`config.mk`:
```
export PLATFORM = ihp-sg13g2
export DESIGN_NAME = ifu
export DESIGN_NICKNAME = d
export VERILOG_FILES = /design/src/rtl/bli201_pkg.sv /design/src/rtl/ifu_fifo.sv /design/src/rtl/ifu.sv
export SDC_FILE = /design/constraint.sdc
export NUM_CORES = 1
export LEC_CHECK = 0
export ABC_AREA = 1
export BUFFER_PORTS_ARGS = -buffer_cell sg13g2_buf_2
export CORE_MARGIN = 25
export CORE_UTILIZATION = 58
export CTS_BUF_LIST = sg13g2_buf_8
export DETAILED_ROUTE_END_ITERATION = 8
export GPL_TIMING_DRIVEN = 1
export PLACE_DENSITY = 0.89
export SYNTH_ARGS = -nofsm -noshare
export SYNTH_HDL_FRONTEND = slang
export SYNTH_SLANG_ARGS = --single-unit
```
`constraint.sdc`:
```
create_clock -name clk -period 2.76 [get_ports clk]
set_clock_uncertainty 0.15 [all_clocks]
set_input_delay 0.138 -clock clk [delete_from_list [all_inputs] [get_ports clk]]
set_output_delay 0.138 -clock clk [all_outputs]
set_load 0.005 [all_outputs]
```
`src/rtl/bli201_pkg.sv`:
```
// bli201_pkg: shared state encoding and constants for the BLI201 fetch path.
package bli201_pkg;
  typedef enum logic [1:0] {S_RESET, S_FETCH, S_HALT} state_t;
  localparam logic [31:0] INST_NOP = 32'h0000_0013;
endpackage

```
`src/rtl/ifu_fifo.sv`:
```
// ifu_fifo: synchronous {pc, inst} buffer with push, pop, flush, count, full and empty.
module ifu_fifo #(
  parameter int DEPTH = 2,
  parameter int WIDTH = 64
) (
  input  logic                     clk,
  input  logic                     rst,
  input  logic                     push,
  input  logic                     pop,
  input  logic                     flush,
  input  logic [WIDTH-1:0]         din,
  output logic [WIDTH-1:0]         dout,
  output logic [$clog2(DEPTH):0]   count,
  output logic                     full,
  output logic                     empty
);
  localparam int AW = $clog2(DEPTH);
  logic [WIDTH-1:0] mem [DEPTH];
  logic [AW-1:0] wr_ptr, rd_ptr;
  assign dout  = mem[rd_ptr];
  assign full  = count == (AW+1)'(DEPTH);
  assign empty = count == '0;
  always_ff @(posedge clk) begin
    if (rst) begin
      wr_ptr <= '0;
      rd_ptr <= '0;
      count  <= '0;
      for (int i = 0; i < DEPTH; i++) mem[i] <= '0;
    end else if (flush) begin
      wr_ptr <= '0;
      rd_ptr <= '0;
      count  <= '0;
    end else begin
      if (push) begin
        mem[wr_ptr] <= din;
        wr_ptr      <= wr_ptr + AW'(1);
      end
      if (pop) rd_ptr <= rd_ptr + AW'(1);
      count <= count + (AW+1)'(push) - (AW+1)'(pop);
    end
  end
endmodule

```
`src/rtl/ifu.sv`:
```
// ifu: BLI201 instruction fetch unit; credit-limited word fetch into a small buffer feeding decode.
// Optional BLI201_IFU_MISALIGN_CHK_EN halts on misaligned redirects and adds ifu_o_misalign.
module ifu
  import bli201_pkg::*;
#(
  parameter logic [31:0] RESET_PC   = 32'h0000_0000,
  parameter int          FIFO_DEPTH = 2
) (
  input  logic        clk,
  input  logic        rst,
  output logic        ifu_o_mem_req_valid,
  input  logic        ifu_i_mem_req_ready,
  output logic [31:0] ifu_o_mem_addr,
  input  logic        ifu_i_mem_rsp_valid,
  input  logic [31:0] ifu_i_mem_rsp_data,
  output logic        ifu_o_inst_valid,
  input  logic        ifu_i_inst_ready,
  output logic [31:0] ifu_o_inst,
  output logic [31:0] ifu_o_pc,
  input  logic        ifu_i_redirect,
  input  logic [31:0] ifu_i_redirect_pc
`ifdef BLI201_IFU_MISALIGN_CHK_EN
  ,
  output logic        ifu_o_misalign
`endif
);
  localparam int CW = $clog2(FIFO_DEPTH) + 1;
  state_t state, state_n;
  logic [31:0] req_pc, rsp_pc, tgt;
  logic [CW-1:0] outstanding, drop_cnt, count;
  logic [63:0] head;
  logic req_hs, push, pop, full, empty;
  always_comb begin
`ifdef BLI201_IFU_MISALIGN_CHK_EN
    state_n = ifu_i_redirect ? (|ifu_i_redirect_pc[1:0] ? S_HALT : S_FETCH)
                             : (state == S_HALT ? S_HALT : S_FETCH);
    tgt     = ifu_i_redirect_pc;
`else
    state_n = S_FETCH;
    tgt     = ifu_i_redirect_pc & ~32'h3;
`endif
  end
`ifdef BLI201_IFU_MISALIGN_CHK_EN
  assign ifu_o_misalign = state == S_HALT;
`endif
  // Requests and buffered words together never exceed the buffer, so responses always fit.
  assign ifu_o_mem_req_valid = state == S_FETCH && !ifu_i_redirect &&
                               ({1'b0, outstanding} + {1'b0, count}) < (CW+1)'(FIFO_DEPTH);
  assign ifu_o_mem_addr      = req_pc;
  assign req_hs              = ifu_o_mem_req_valid && ifu_i_mem_req_ready;
  assign push                = ifu_i_mem_rsp_valid && !ifu_i_redirect && drop_cnt == '0;
  assign pop                 = ifu_o_inst_valid && ifu_i_inst_ready;
  assign ifu_o_inst_valid    = !empty;
  assign ifu_o_pc            = head[63:32];
  assign ifu_o_inst          = head[31:0];
  ifu_fifo #(.DEPTH(FIFO_DEPTH), .WIDTH(64)) u_fifo (
    .clk   (clk),
    .rst   (rst),
    .push  (push),
    .pop   (pop),
    .flush (ifu_i_redirect),
    .din   ({rsp_pc, ifu_i_mem_rsp_data}),
    .dout  (head),
    .count (count),
    .full  (full),
    .empty (empty)
  );
  always_ff @(posedge clk) begin
    if (rst) begin
      state       <= S_RESET;
      req_pc      <= RESET_PC;
      rsp_pc      <= RESET_PC;
      outstanding <= '0;
      drop_cnt    <= '0;
    end else begin
      state       <= state_n;
      outstanding <= outstanding + CW'(req_hs) - CW'(ifu_i_mem_rsp_valid);
      if (ifu_i_redirect) begin
        req_pc   <= tgt;
        rsp_pc   <= tgt;
        drop_cnt <= outstanding - CW'(ifu_i_mem_rsp_valid);
      end else begin
        if (req_hs) req_pc <= req_pc + 32'd4;
        if (push) rsp_pc <= rsp_pc + 32'd4;
        if (ifu_i_mem_rsp_valid && drop_cnt != '0) drop_cnt <= drop_cnt - CW'(1);
      end
      if (full && push) assert (pop);
    end
  end
endmodule
```
==> results.yml, run 1 <==
run_status:
  status: "complete, but fails checks"
  failed_checks: "fanout limit"
finish:
  post-route-util: 0.776
  drive_above_1_share: 0.134
  antenna_cells: 0
  finish.instance_area_sq_um: 22800
  nNetsFinal: 1756
  area_delta_synth_final_pct: 30.7
  fin_cells: 1686
placed_design:
  pre_cts_slack_ns: 0.158
  placed_area_sq_um: 20500
  dp_cells: 1563
  routabilityCongestion: 0.553
  dp_hpwl_mm: 29.7
  io_buffers: 161
sta:
  fanout_violations: 1
  setup-violations-final: 0
  slew_headroom: 0.862
  slew_viol_final: 0
  hold_slack_ns: 0.0956
  period_share: 0.959
  tightest_slew_ns: 0.346
  finalSetupTns_ns: 0
  hold_violations: 0
  min_period_ns: 2.65
  max_freq_ghz: 0.378
  timing.final.ws_setup_ns: 0.114
worst_setup_path:
  crit_type: "register to register"
  cp_top_family: "simple AND/OR/NAND/NOR gates"
  slowest_delay_ns: 0.27
  crit_path_top_delay_cell: "nand4_1"
  cp.arrival_ns: 2.69
  worstSetupPathDepth: 14
  reg2reg_from: "ifu_o_mem_addr[2]"
  critPathMaxFanout: 5
  crit_buf_inv: 1
  cp_cell_sequence: "nand2_2 -> nor3_2 -> nand4_1 -> nor3_2 -> nand4_1 -> nor3_2 -> nand4_1 -> buf_1 -> nor3_2 -> nand4_1 -> nor3_2 -> nand4_1 -> nand3_1 -> a21oi_2"
  reg2reg_depth: 14
  reg2reg_to: "ifu_o_mem_addr[29]"
  critPathRequiredTime_ns: 2.80
  r2r_slack_ns: 0.11
  cp-end-kind: "register"
  startpoint_type: "register"
power_and_ir_drop:
  power_switching_mw: 1.12
  p_clk_frac: 0.319
  p_seq_frac: 0.609
  power.share.switching: 0.171
  leakagePower_nw: 577
  internal_power_mw: 5.43
  p_per_area_nw_per_um2: 287
  p_comb_frac: 0.072
  ir_drop_v: 0.00410
  power_mw: 6.55
synthesis:
  synth_cell_types: 26
  synth_common_cells: "nand2_1 (262), o21ai_1 (209), dfrbpq_1 (194), inv_1 (179), a21oi_1 (84)"
  syn_inst: 1184
  yosysMostFrequentCell: "nand2_1"
  netlist.area_leader.share: 0.544
  yosys-top-cells-area: "dfrbpq_1 (54%), nand2_1 (11%), o21ai_1 (11%)"
  ys_ff_latch: 194
  yosysTopAreaCell: "dfrbpq_1"
  netlist_area_sq_um: 17500
  avgSynthCellArea_sq_um: 14.7
  ys.flop_type: "dfrbpq_1"
  yosysWarnings: 1
  ys_seq_area_frac: 0.544
route:
  metal3_length_mm: 18.6
  drt-metal2-wl_mm: 21.7
  drc: 0
  avgViaCountPerCell: 5.73
  drt_iter0_drc: 624
  dr.pass1.iters: 5
  top_layer: "Metal5"
  drtAntennaViolNets: 0
  dr_wl_metal4_mm: 2.41
  routed_wirelength_mm: 42.8
  vias: 9669
  routedWlPerCell_um: 25.4
clocking:
  clkTransAtPathRegs_ns: 0.03
  cts_sinks: 194
  cts_inserted_buffers: 49
  h-tree-depth: 5
  clk_latency_ns: 0.31
  cts_tree: "built"
  clock_path_buffers: 3
  cts-root-buf: "buf_8"
floorplanning:
  fp.dieW_um: 224
  dieArea_sq_um: 50000
  die_h_um: 224
  row_count: 45
  tap_cells: 0
  design.core.area_sq_um: 29400
  start_util: 0.594
  io_pins: 168
worst_hold_path:
  hold_path_depth: 5
  min_path_type: "primary input to register"
  hp-start: "ifu_i_mem_req_ready"
  worst_hold_path.endpoint: "ifu_o_mem_addr[25]"
job:
  drv_cap: 0
global_routing:
  grt_start_max_net_pins: 17
  antenna_found_initial: 0
  grt_util_all_layers: 0.109
  grt_pass1_wl_mm: 65.3
  grt_overflow: 0
  grt_pass1_vias: 9588
## kinds of logic after synthesis
group           after synthesis  share of synthesized area
simple gates                382                      0.173
compound gates              339                      0.183
buf+inv                     254                     0.0875
flops                       194                      0.544
xor+xnor                     13                     0.0108
other cells                   2                   0.000831
## layout make-up
type	instances	area, sq um
inverters	179	974
clock buffers	49	1160
clock inverters	2	10.9
tie cells	198	1440
repair buffers	330	3310
flip-flops and latches	194	9500
fillers	1157	6580
multi-input cells	734	6420
## sequential cells by signal, indices dropped and copies added, names as in the netlist, named ones only
signal          cells
ifu_o_mem_addr     30
drop_cnt            2
outstanding         2
rsp_pc             30
u_fifo.rd_ptr       1
state               1
u_fifo.count        2
u_fifo.wr_ptr       1
u_fifo.mem        124
## cells in the final DEF (no fill, tap or decap)
master and n:
nand2_1 261, nand2_2 2, nor3_2 9, dfrbpq_1 194
nor3_1 10, nor2b_1 3, a221oi_1 9, nand3b_1 4
buf_2 164, buf_1 98, buf_8 49, nand2b_1 7
nand4_1 13, xnor2_1 10, dlygate4sd3_1 68, nand3_1 34
a21o_1 2, tiehi 194, nor2_1 36, a21oi_2 2
o21ai_1 209, a22oi_1 33, xor2_1 3, inv_1 181
and2_1 3, a21oi_1 84, tielo 4
## how the worst max path moves through the flow
stage                                    end  slack [ns]               from
after floorplan           ifu_o_mem_addr[29]        0.45  ifu_o_mem_addr[2]
after global placement    ifu_o_mem_addr[29]        0.31  ifu_o_mem_addr[2]
after detailed placement  ifu_o_mem_addr[29]        0.16  ifu_o_mem_addr[2]
after CTS                 ifu_o_mem_addr[29]        0.14  ifu_o_mem_addr[2]
after global routing      ifu_o_mem_addr[31]       -0.08  ifu_o_mem_addr[3]
final                     ifu_o_mem_addr[29]        0.11  ifu_o_mem_addr[2]
## worst reg2reg max path: stages, from the launching register on
cell and delay [ns]:
dfrbpq_1 0.25, nand2_2 0.10, nor3_2 0.18, nand4_1 0.19, nor3_2 0.13, nand4_1 0.18
nor3_2 0.11, nand4_1 0.22, buf_1 0.15, nor3_2 0.17, nand4_1 0.27, nor3_2 0.17
nand4_1 0.12, nand3_1 0.08, a21oi_2 0.06
## repair_timing
action,4_1_cts,5_1_grt
hold endpoints to repair,133,0
setup buffers,0,4
hold buffers,68,0
setup endpoints to repair,0,10
resized for setup,0,2
## power groups by stage
stage               Clock (mW)  Combinational (mW)  Sequential, mW
finish                    2.09               0.471            3.99
global route              2.21               0.519            3.99
CTS                       2.10               0.449            3.99
detailed placement           0               0.385            4.02
global placement             0               0.373            4.01
floorplan                    0               0.225            4.00
## per-layer routing
layer	global-route usage	vias up
Metal4	0.00327	2
Metal2	0.277	4427
Metal5	0	-
Metal1	-	4809
Metal3	0.169	431
No activity file was read; power rests on OpenSTA's default activity.
==> run 2: changes to the inputs <==
- CORE_ASPECT_RATIO: not set -> 0.9
- CORE_UTILIZATION: 58 -> 35
- PLACE_DENSITY: 0.89 -> 0.59
==> run 2 against run 1 <==
  * The flow still finishes with violations (fanout limit)
  * Sequential share of layout area down 0.079 points
  * Via count down 8.6%
  * Non-clock buffer count up 6
  * Final cell count up 0.36%
  * Power about the same
  * Die area up 50%
  * Critical path type unchanged
  * Routed wire length down 7.2%
  * Hold slack worse by 0.015 ns
  * Clock power about the same
==> results.yml, run 2 (synthesis results as in run 1) <==
run_status:
  status: "complete, but fails checks"
  failed_checks: "fanout limit"
power_and_ir_drop:
  power.share.switching: 0.171
  ir_drop_v: 0.0120
  leakagePower_nw: 1730
  power_mw: 6.55
  internal_power_mw: 5.43
  p_seq_frac: 0.608
  p_comb_frac: 0.069
  p_per_area_nw_per_um2: 286
  p_clk_frac: 0.322
  power_switching_mw: 1.12
finish:
  final_common_cell: "nand2_1"
  antenna_cells: 0
  top_register: "u_fifo.mem"
  drive_above_1_share: 0.138
  final_cell_mix: "nand2_1 (261), o21ai_1 (209), dfrbpq_1 (194), tiehi (194), inv_1 (181)"
  area_delta_synth_final_pct: 30.9
  largest_reg_flops: 124
  fin_cells: 1692
  nNetsFinal: 1762
global_routing:
  grt_start_max_net_pins: 17
  grt_pass1_wl_mm: 60.4
  grt_pass1_vias: 9206
  grt_overflow: 0
  grt_util_all_layers: 0.0686
  antenna_found_initial: 0
route:
  drt_iter0_drc: 368
  top_layer: "Metal4"
  dr_wl_metal4_um: 592
  metal3_length_mm: 19.1
  dr.pass1.iters: 4
  drt-metal2-wl_mm: 19.9
  vias: 8840
  routedWlPerCell_um: 23.4
  avgViaCountPerCell: 5.22
  routed_wirelength_mm: 39.7
  drtAntennaViolNets: 0
  drc: 0
floorplanning:
  die_h_um: 262
  start_util: 0.358
  dieArea_sq_um: 74800
  io_pins: 168
  fp.dieW_um: 285
  tap_cells: 0
  design.core.area_sq_um: 48800
  row_count: 55
sta:
  period_share: 0.913
  tightest_slew_ns: 0.395
  fanout_violations: 1
  slew_viol_final: 0
  slew_headroom: 0.842
  max_freq_ghz: 0.397
  min_period_ns: 2.52
  setup-violations-final: 0
  finalSetupTns_ns: 0
  hold_violations: 0
worst_setup_path:
  cp-end-kind: "register"
  crit_type: "register to register"
  cp_top_family: "simple AND/OR/NAND/NOR gates"
  slowest_delay_ns: 0.21
  startpoint_type: "register"
  crit_buf_inv: 1
  crit_path_top_delay_cell: "dfrbpq_1"
  cp_cell_sequence: "nand2_2 -> nor3_2 -> nand4_1 -> nor3_2 -> nand4_1 -> buf_1 -> nor2_1 -> nand4_1 -> nor2_1 -> nand2_1 -> nor3_1 -> nand2_1 -> nor2_1 -> a21oi_1 -> o21ai_1 -> a21oi_1"
  critPathRequiredTime_ns: 2.79
  cp.arrival_ns: 2.55
  critPathMaxFanout: 4
job:
  drv_cap: 0
clocking:
  cts_sinks: 194
  clk_latency_ns: 0.31
  cts_inserted_buffers: 49
  clock_path_buffers: 3
  cts_tree: "built"
  h-tree-depth: 5
  clkTransAtPathRegs_ns: 0.03
  cts-root-buf: "buf_8"
placed_design:
  dp_cells: 1565
  dp_hpwl_mm: 31.2
  io_buffers: 161
  routabilityCongestion: 0.543
worst_hold_path:
  min_path_type: "primary input to register"
run 2: cell count changes in the layout (fill, tap and decap cells not counted), sizes merged:
cell	before	now
buf	311	319
dlygate4sd3	68	66
run 2: worst paths after layout:
kind / startpoint / endpoint / slack (ns) / cells past startpoint
setup / recovery: rsp_pc[2] / rsp_pc[24] / 0.24 / 16
hold / removal: ifu_i_redirect / drop_cnt[0] / 0.08 / 4
setup reg to reg: rsp_pc[2] / rsp_pc[24] / 0.24 / 16
hold reg to reg: u_fifo.mem[1][4] / u_fifo.mem[1][4] / 0.14 / 2
run 2: area by class of cell:
cell class              count  area [sq um]
inverters                 179           974
clock inverters             2          10.9
multi-input cells         734          6430
clock buffers              49          1160
repair buffers            336          3350
tie cells                 198          1440
flip-flops and latches    194          9500
fillers                  2984         25900
run 2: metrics by stage:
stage / hold WS (ns) / worst slack [ns] / util / instance area, sq um
final: 0.0810 / 0.239 / 0.468 / 22900
after global routing: 0.0872 / -0.0255 / 0.468 / 22900
after CTS: 0.0633 / 0.196 / 0.467 / 22800
after detailed placement: 0.131 / 0.218 / 0.421 / 20500
after global placement: 0.129 / 0.290 / 0.421 / 20500
after floorplan: 0.0874 / 0.450 / - / 18900
run 2: power by group through the flow:
stage	Clock [mW]	Sequential, mW	Combinational [mW]
3_3_place_gp	0	4.02	0.392
4_1_cts	2.15	3.98	0.455
3_5_place_dp	0	4.02	0.394
5_1_grt	2.27	3.99	0.512
2_1_floorplan	0	4.00	0.225
6_report	2.11	3.98	0.453
run 2: repair_timing:
action                                 4_1_cts  5_1_grt
setup buffers                                0       10
gates resized for setup                      0        3
hold buffers                                66        0
setup endpoints to repair                    0        9
endpoints found under the hold margin      129        0
run 2: worst reg2reg max path: stages, from the launching register on:
cell and delay (ns):
dfrbpq_1 0.21, nand2_2 0.10, nor3_2 0.15, nand4_1 0.19, nor3_2 0.12, nand4_1 0.17
buf_1 0.12, nor2_1 0.11, nand4_1 0.17, nor2_1 0.12, nand2_1 0.12, nor3_1 0.16
nand2_1 0.14, nor2_1 0.14, a21oi_1 0.09, o21ai_1 0.05, a21oi_1 0.07
run 2: routing by layer:
layer	track usage	vias to the layer above
Metal1	-	4823
Metal2	0.157	3917
Metal3	0.121	100
Metal4	0	0
Metal5	0	-
==> run 3: changes to the inputs <==
- ABC_AREA: 1 -> not set
==> run 3 against run 2 <==
  * The flow still finishes with violations (fanout limit)
  * Power increased by 0.12%
  * Clock power barely moved
  * Synthesized cell count down 6.8%
  * Global-route usage barely moved
  * Area after synthesis increased by 4.7%
  * Sequential share of layout area fell by 0.99 points
  * Largest cell class unchanged
  * Largest power group unchanged
  * Highest routed layer is now Metal5
==> results.yml, run 3 <==
sta:
  hold_violations: 0
  tightest_slew_ns: 0.623
  hold_slack_ns: 0.0207
  rsz0062_at_grt: "no"
  setup-violations-final: 0
  max_freq_ghz: 0.505
  min_period_ns: 1.98
  slew_viol_final: 0
  finalSetupTns_ns: 0
  fanout_violations: 1
  slew_headroom: 0.752
  period_share: 0.717
route:
  avgViaCountPerCell: 5.48
  dr.pass1.iters: 5
  dr_wl_metal4_um: 716
  routedWlPerCell_um: 25.8
  routed_wirelength_mm: 40.9
  vias: 8685
  drt-metal2-wl_mm: 20.4
  drc: 0
  drtAntennaViolNets: 0
  drt_iter0_drc: 424
  metal3_length_mm: 19.8
synthesis:
  yosys-top-cells-area: "dfrbpq_1 (52%), mux2_1 (7.4%), nand2_1 (6.4%)"
  avgSynthCellArea_sq_um: 16.6
  yosysMostFrequentCell: "dfrbpq_1"
  yosysTopAreaCell: "dfrbpq_1"
  synth_cell_types: 33
  netlist.area_leader.share: 0.520
  synth_common_cells: "dfrbpq_1 (194), nand2_1 (161), o21ai_1 (93), inv_1 (84), a22oi_1 (76)"
  ys_seq_area_frac: 0.520
  ys_ff_latch: 194
  ys.flop_type: "dfrbpq_1"
  netlist_area_sq_um: 18300
  syn_inst: 1104
  yosysWarnings: 1
finish:
  top_register: "u_fifo.mem"
  final_cell_mix: "dfrbpq_1 (194), tiehi (194), buf_2 (169)"
  nNetsFinal: 1654
  area_delta_synth_final_pct: 28.1
  largest_reg_flops: 124
  antenna_cells: 0
  drive_above_1_share: 0.148
global_routing:
  grt_pass1_wl_mm: 62.7
  grt_pass1_vias: 9275
  antenna_found_initial: 0
  grt_overflow: 0
  grt_start_max_net_pins: 17
  grt_util_all_layers: 0.0683
worst_setup_path:
  r2r_slack_ns: 0.78
  reg2reg_from: "ifu_o_mem_addr[5]"
  critPathMaxFanout: 8
  crit_type: "register to register"
  slowest_delay_ns: 0.49
  cp.arrival_ns: 2.00
  cp_top_family: "simple AND/OR/NAND/NOR gates"
  crit_path_top_delay_cell: "nor4_1"
  reg2reg_depth: 6
  reg2reg_to: "ifu_o_mem_addr[31]"
  cp_cell_sequence: "nand4_1 -> nor4_1 -> buf_2 -> nand4_1 -> mux2_1 -> a21oi_1"
  critPathRequiredTime_ns: 2.79
  cp-end-kind: "register"
  timing.critical_path.mode_cell: "nand4_1"
  crit_buf_inv: 1
  worstSetupPathDepth: 6
  startpoint_type: "register"
clocking:
  cts_sinks: 194
  post_cts_resized: 0
  cts-root-buf: "buf_8"
  cts_setup_buffers: 0
  clock_path_buffers: 3
  clkTransAtPathRegs_ns: 0.03
  cts_tree: "built"
  cts_inserted_buffers: 49
  h-tree-depth: 5
  clk_latency_ns: 0.31
placed_design:
  io_buffers: 161
  routabilityCongestion: 0.550
  dp_hpwl_mm: 31.9
floorplanning:
  tap_cells: 0
  die_h_um: 267
  design.core.area_sq_um: 50800
  fp.dieW_um: 291
  start_util: 0.360
  io_pins: 168
  dieArea_sq_um: 77600
  row_count: 56
power_and_ir_drop:
  ir_drop_v: 0.00302
  p_per_area_nw_per_um2: 280
  leakagePower_nw: 1830
worst_hold_path:
  worst_hold_path.endpoint: "u_fifo.rd_ptr"
  hp-start: "ifu_i_redirect"
  hold_path_depth: 3
  min_path_type: "primary input to register"
run_status:
  failed_checks: "fanout limit"
  status: "complete, but fails checks"
job:
  drv_cap: 0
-- run 3: final cells by class --
cell class | count | area [sq um]
repair buffers | 341 | 3450
tie cells | 198 | 1440
flip-flops and latches | 194 | 9500
clock inverters | 2 | 10.9
fillers | 3060 | 27400
inverters | 84 | 457
clock buffers | 49 | 1160
multi-input cells | 716 | 7400
-- run 3: logic make-up after synthesis --
kind of cell    after synthesis  share of synthesized area
flops                       194                      0.520
simple gates                375                      0.181
other cells                   2                   0.000794
xor+xnor                     20                     0.0159
mux                          75                     0.0745
buf+inv                     192                     0.0742
compound gates              246                      0.134
-- run 3: worst max-delay path by stage --
stage                            startpoint            endpoint
after CTS                               rst   u_fifo.mem[1][24]
after floorplan                   rsp_pc[8]          rsp_pc[23]
after global placement       ifu_i_redirect   u_fifo.mem[1][24]
after global routing                    rst   u_fifo.mem[1][24]
final                     ifu_o_mem_addr[5]  ifu_o_mem_addr[31]
after detailed placement     ifu_i_redirect   u_fifo.mem[1][24]
-- run 3: where the power goes --
| part | internal (mW) | switching [mW] |
|---|---|---|
| clock | 1.30 | 0.808 |
| sequential | 3.93 | 0.0696 |
| combinational | 0.210 | 0.231 |
-- run 3: repair_timing --
action | in CTS | in global routing
hold endpoints to repair | 129 | 0
endpoints found under the setup margin | 0 | 0
hold buffers | 66 | 0
-- run 3: per-stage QoR --
stage	util	setup WS [ns]	instances	instance area [sq um]	total power [mW]
floorplan	-	1.29	1300	19700	4.24
CTS	0.461	0.719	1584	23400	6.60
global placement	0.417	0.779	1467	21200	4.41
finish	0.461	0.781	1584	23400	6.56
global route	0.461	0.576	1584	23400	6.79
detailed placement	0.417	0.729	1467	21200	4.42
-- run 3: per-layer routing --
metal / vias to the layer above / GRT usage / part of all wire
Metal3: 131 / 0.120 / 0.48
Metal1: 4704 / - / -
Metal4: 2 / 0.000326 / 0.018
Metal5: - / 0 / 0.00020
Metal2: 3848 / 0.157 / 0.50
-- run 3: worst register-to-register path, stage delays in order (launching register included) --
cell	delay [ns]
dfrbpq_1	0.26
nand4_1	0.32
nor4_1	0.49
buf_2	0.23
nand4_1	0.16
mux2_1	0.16
a21oi_1	0.08
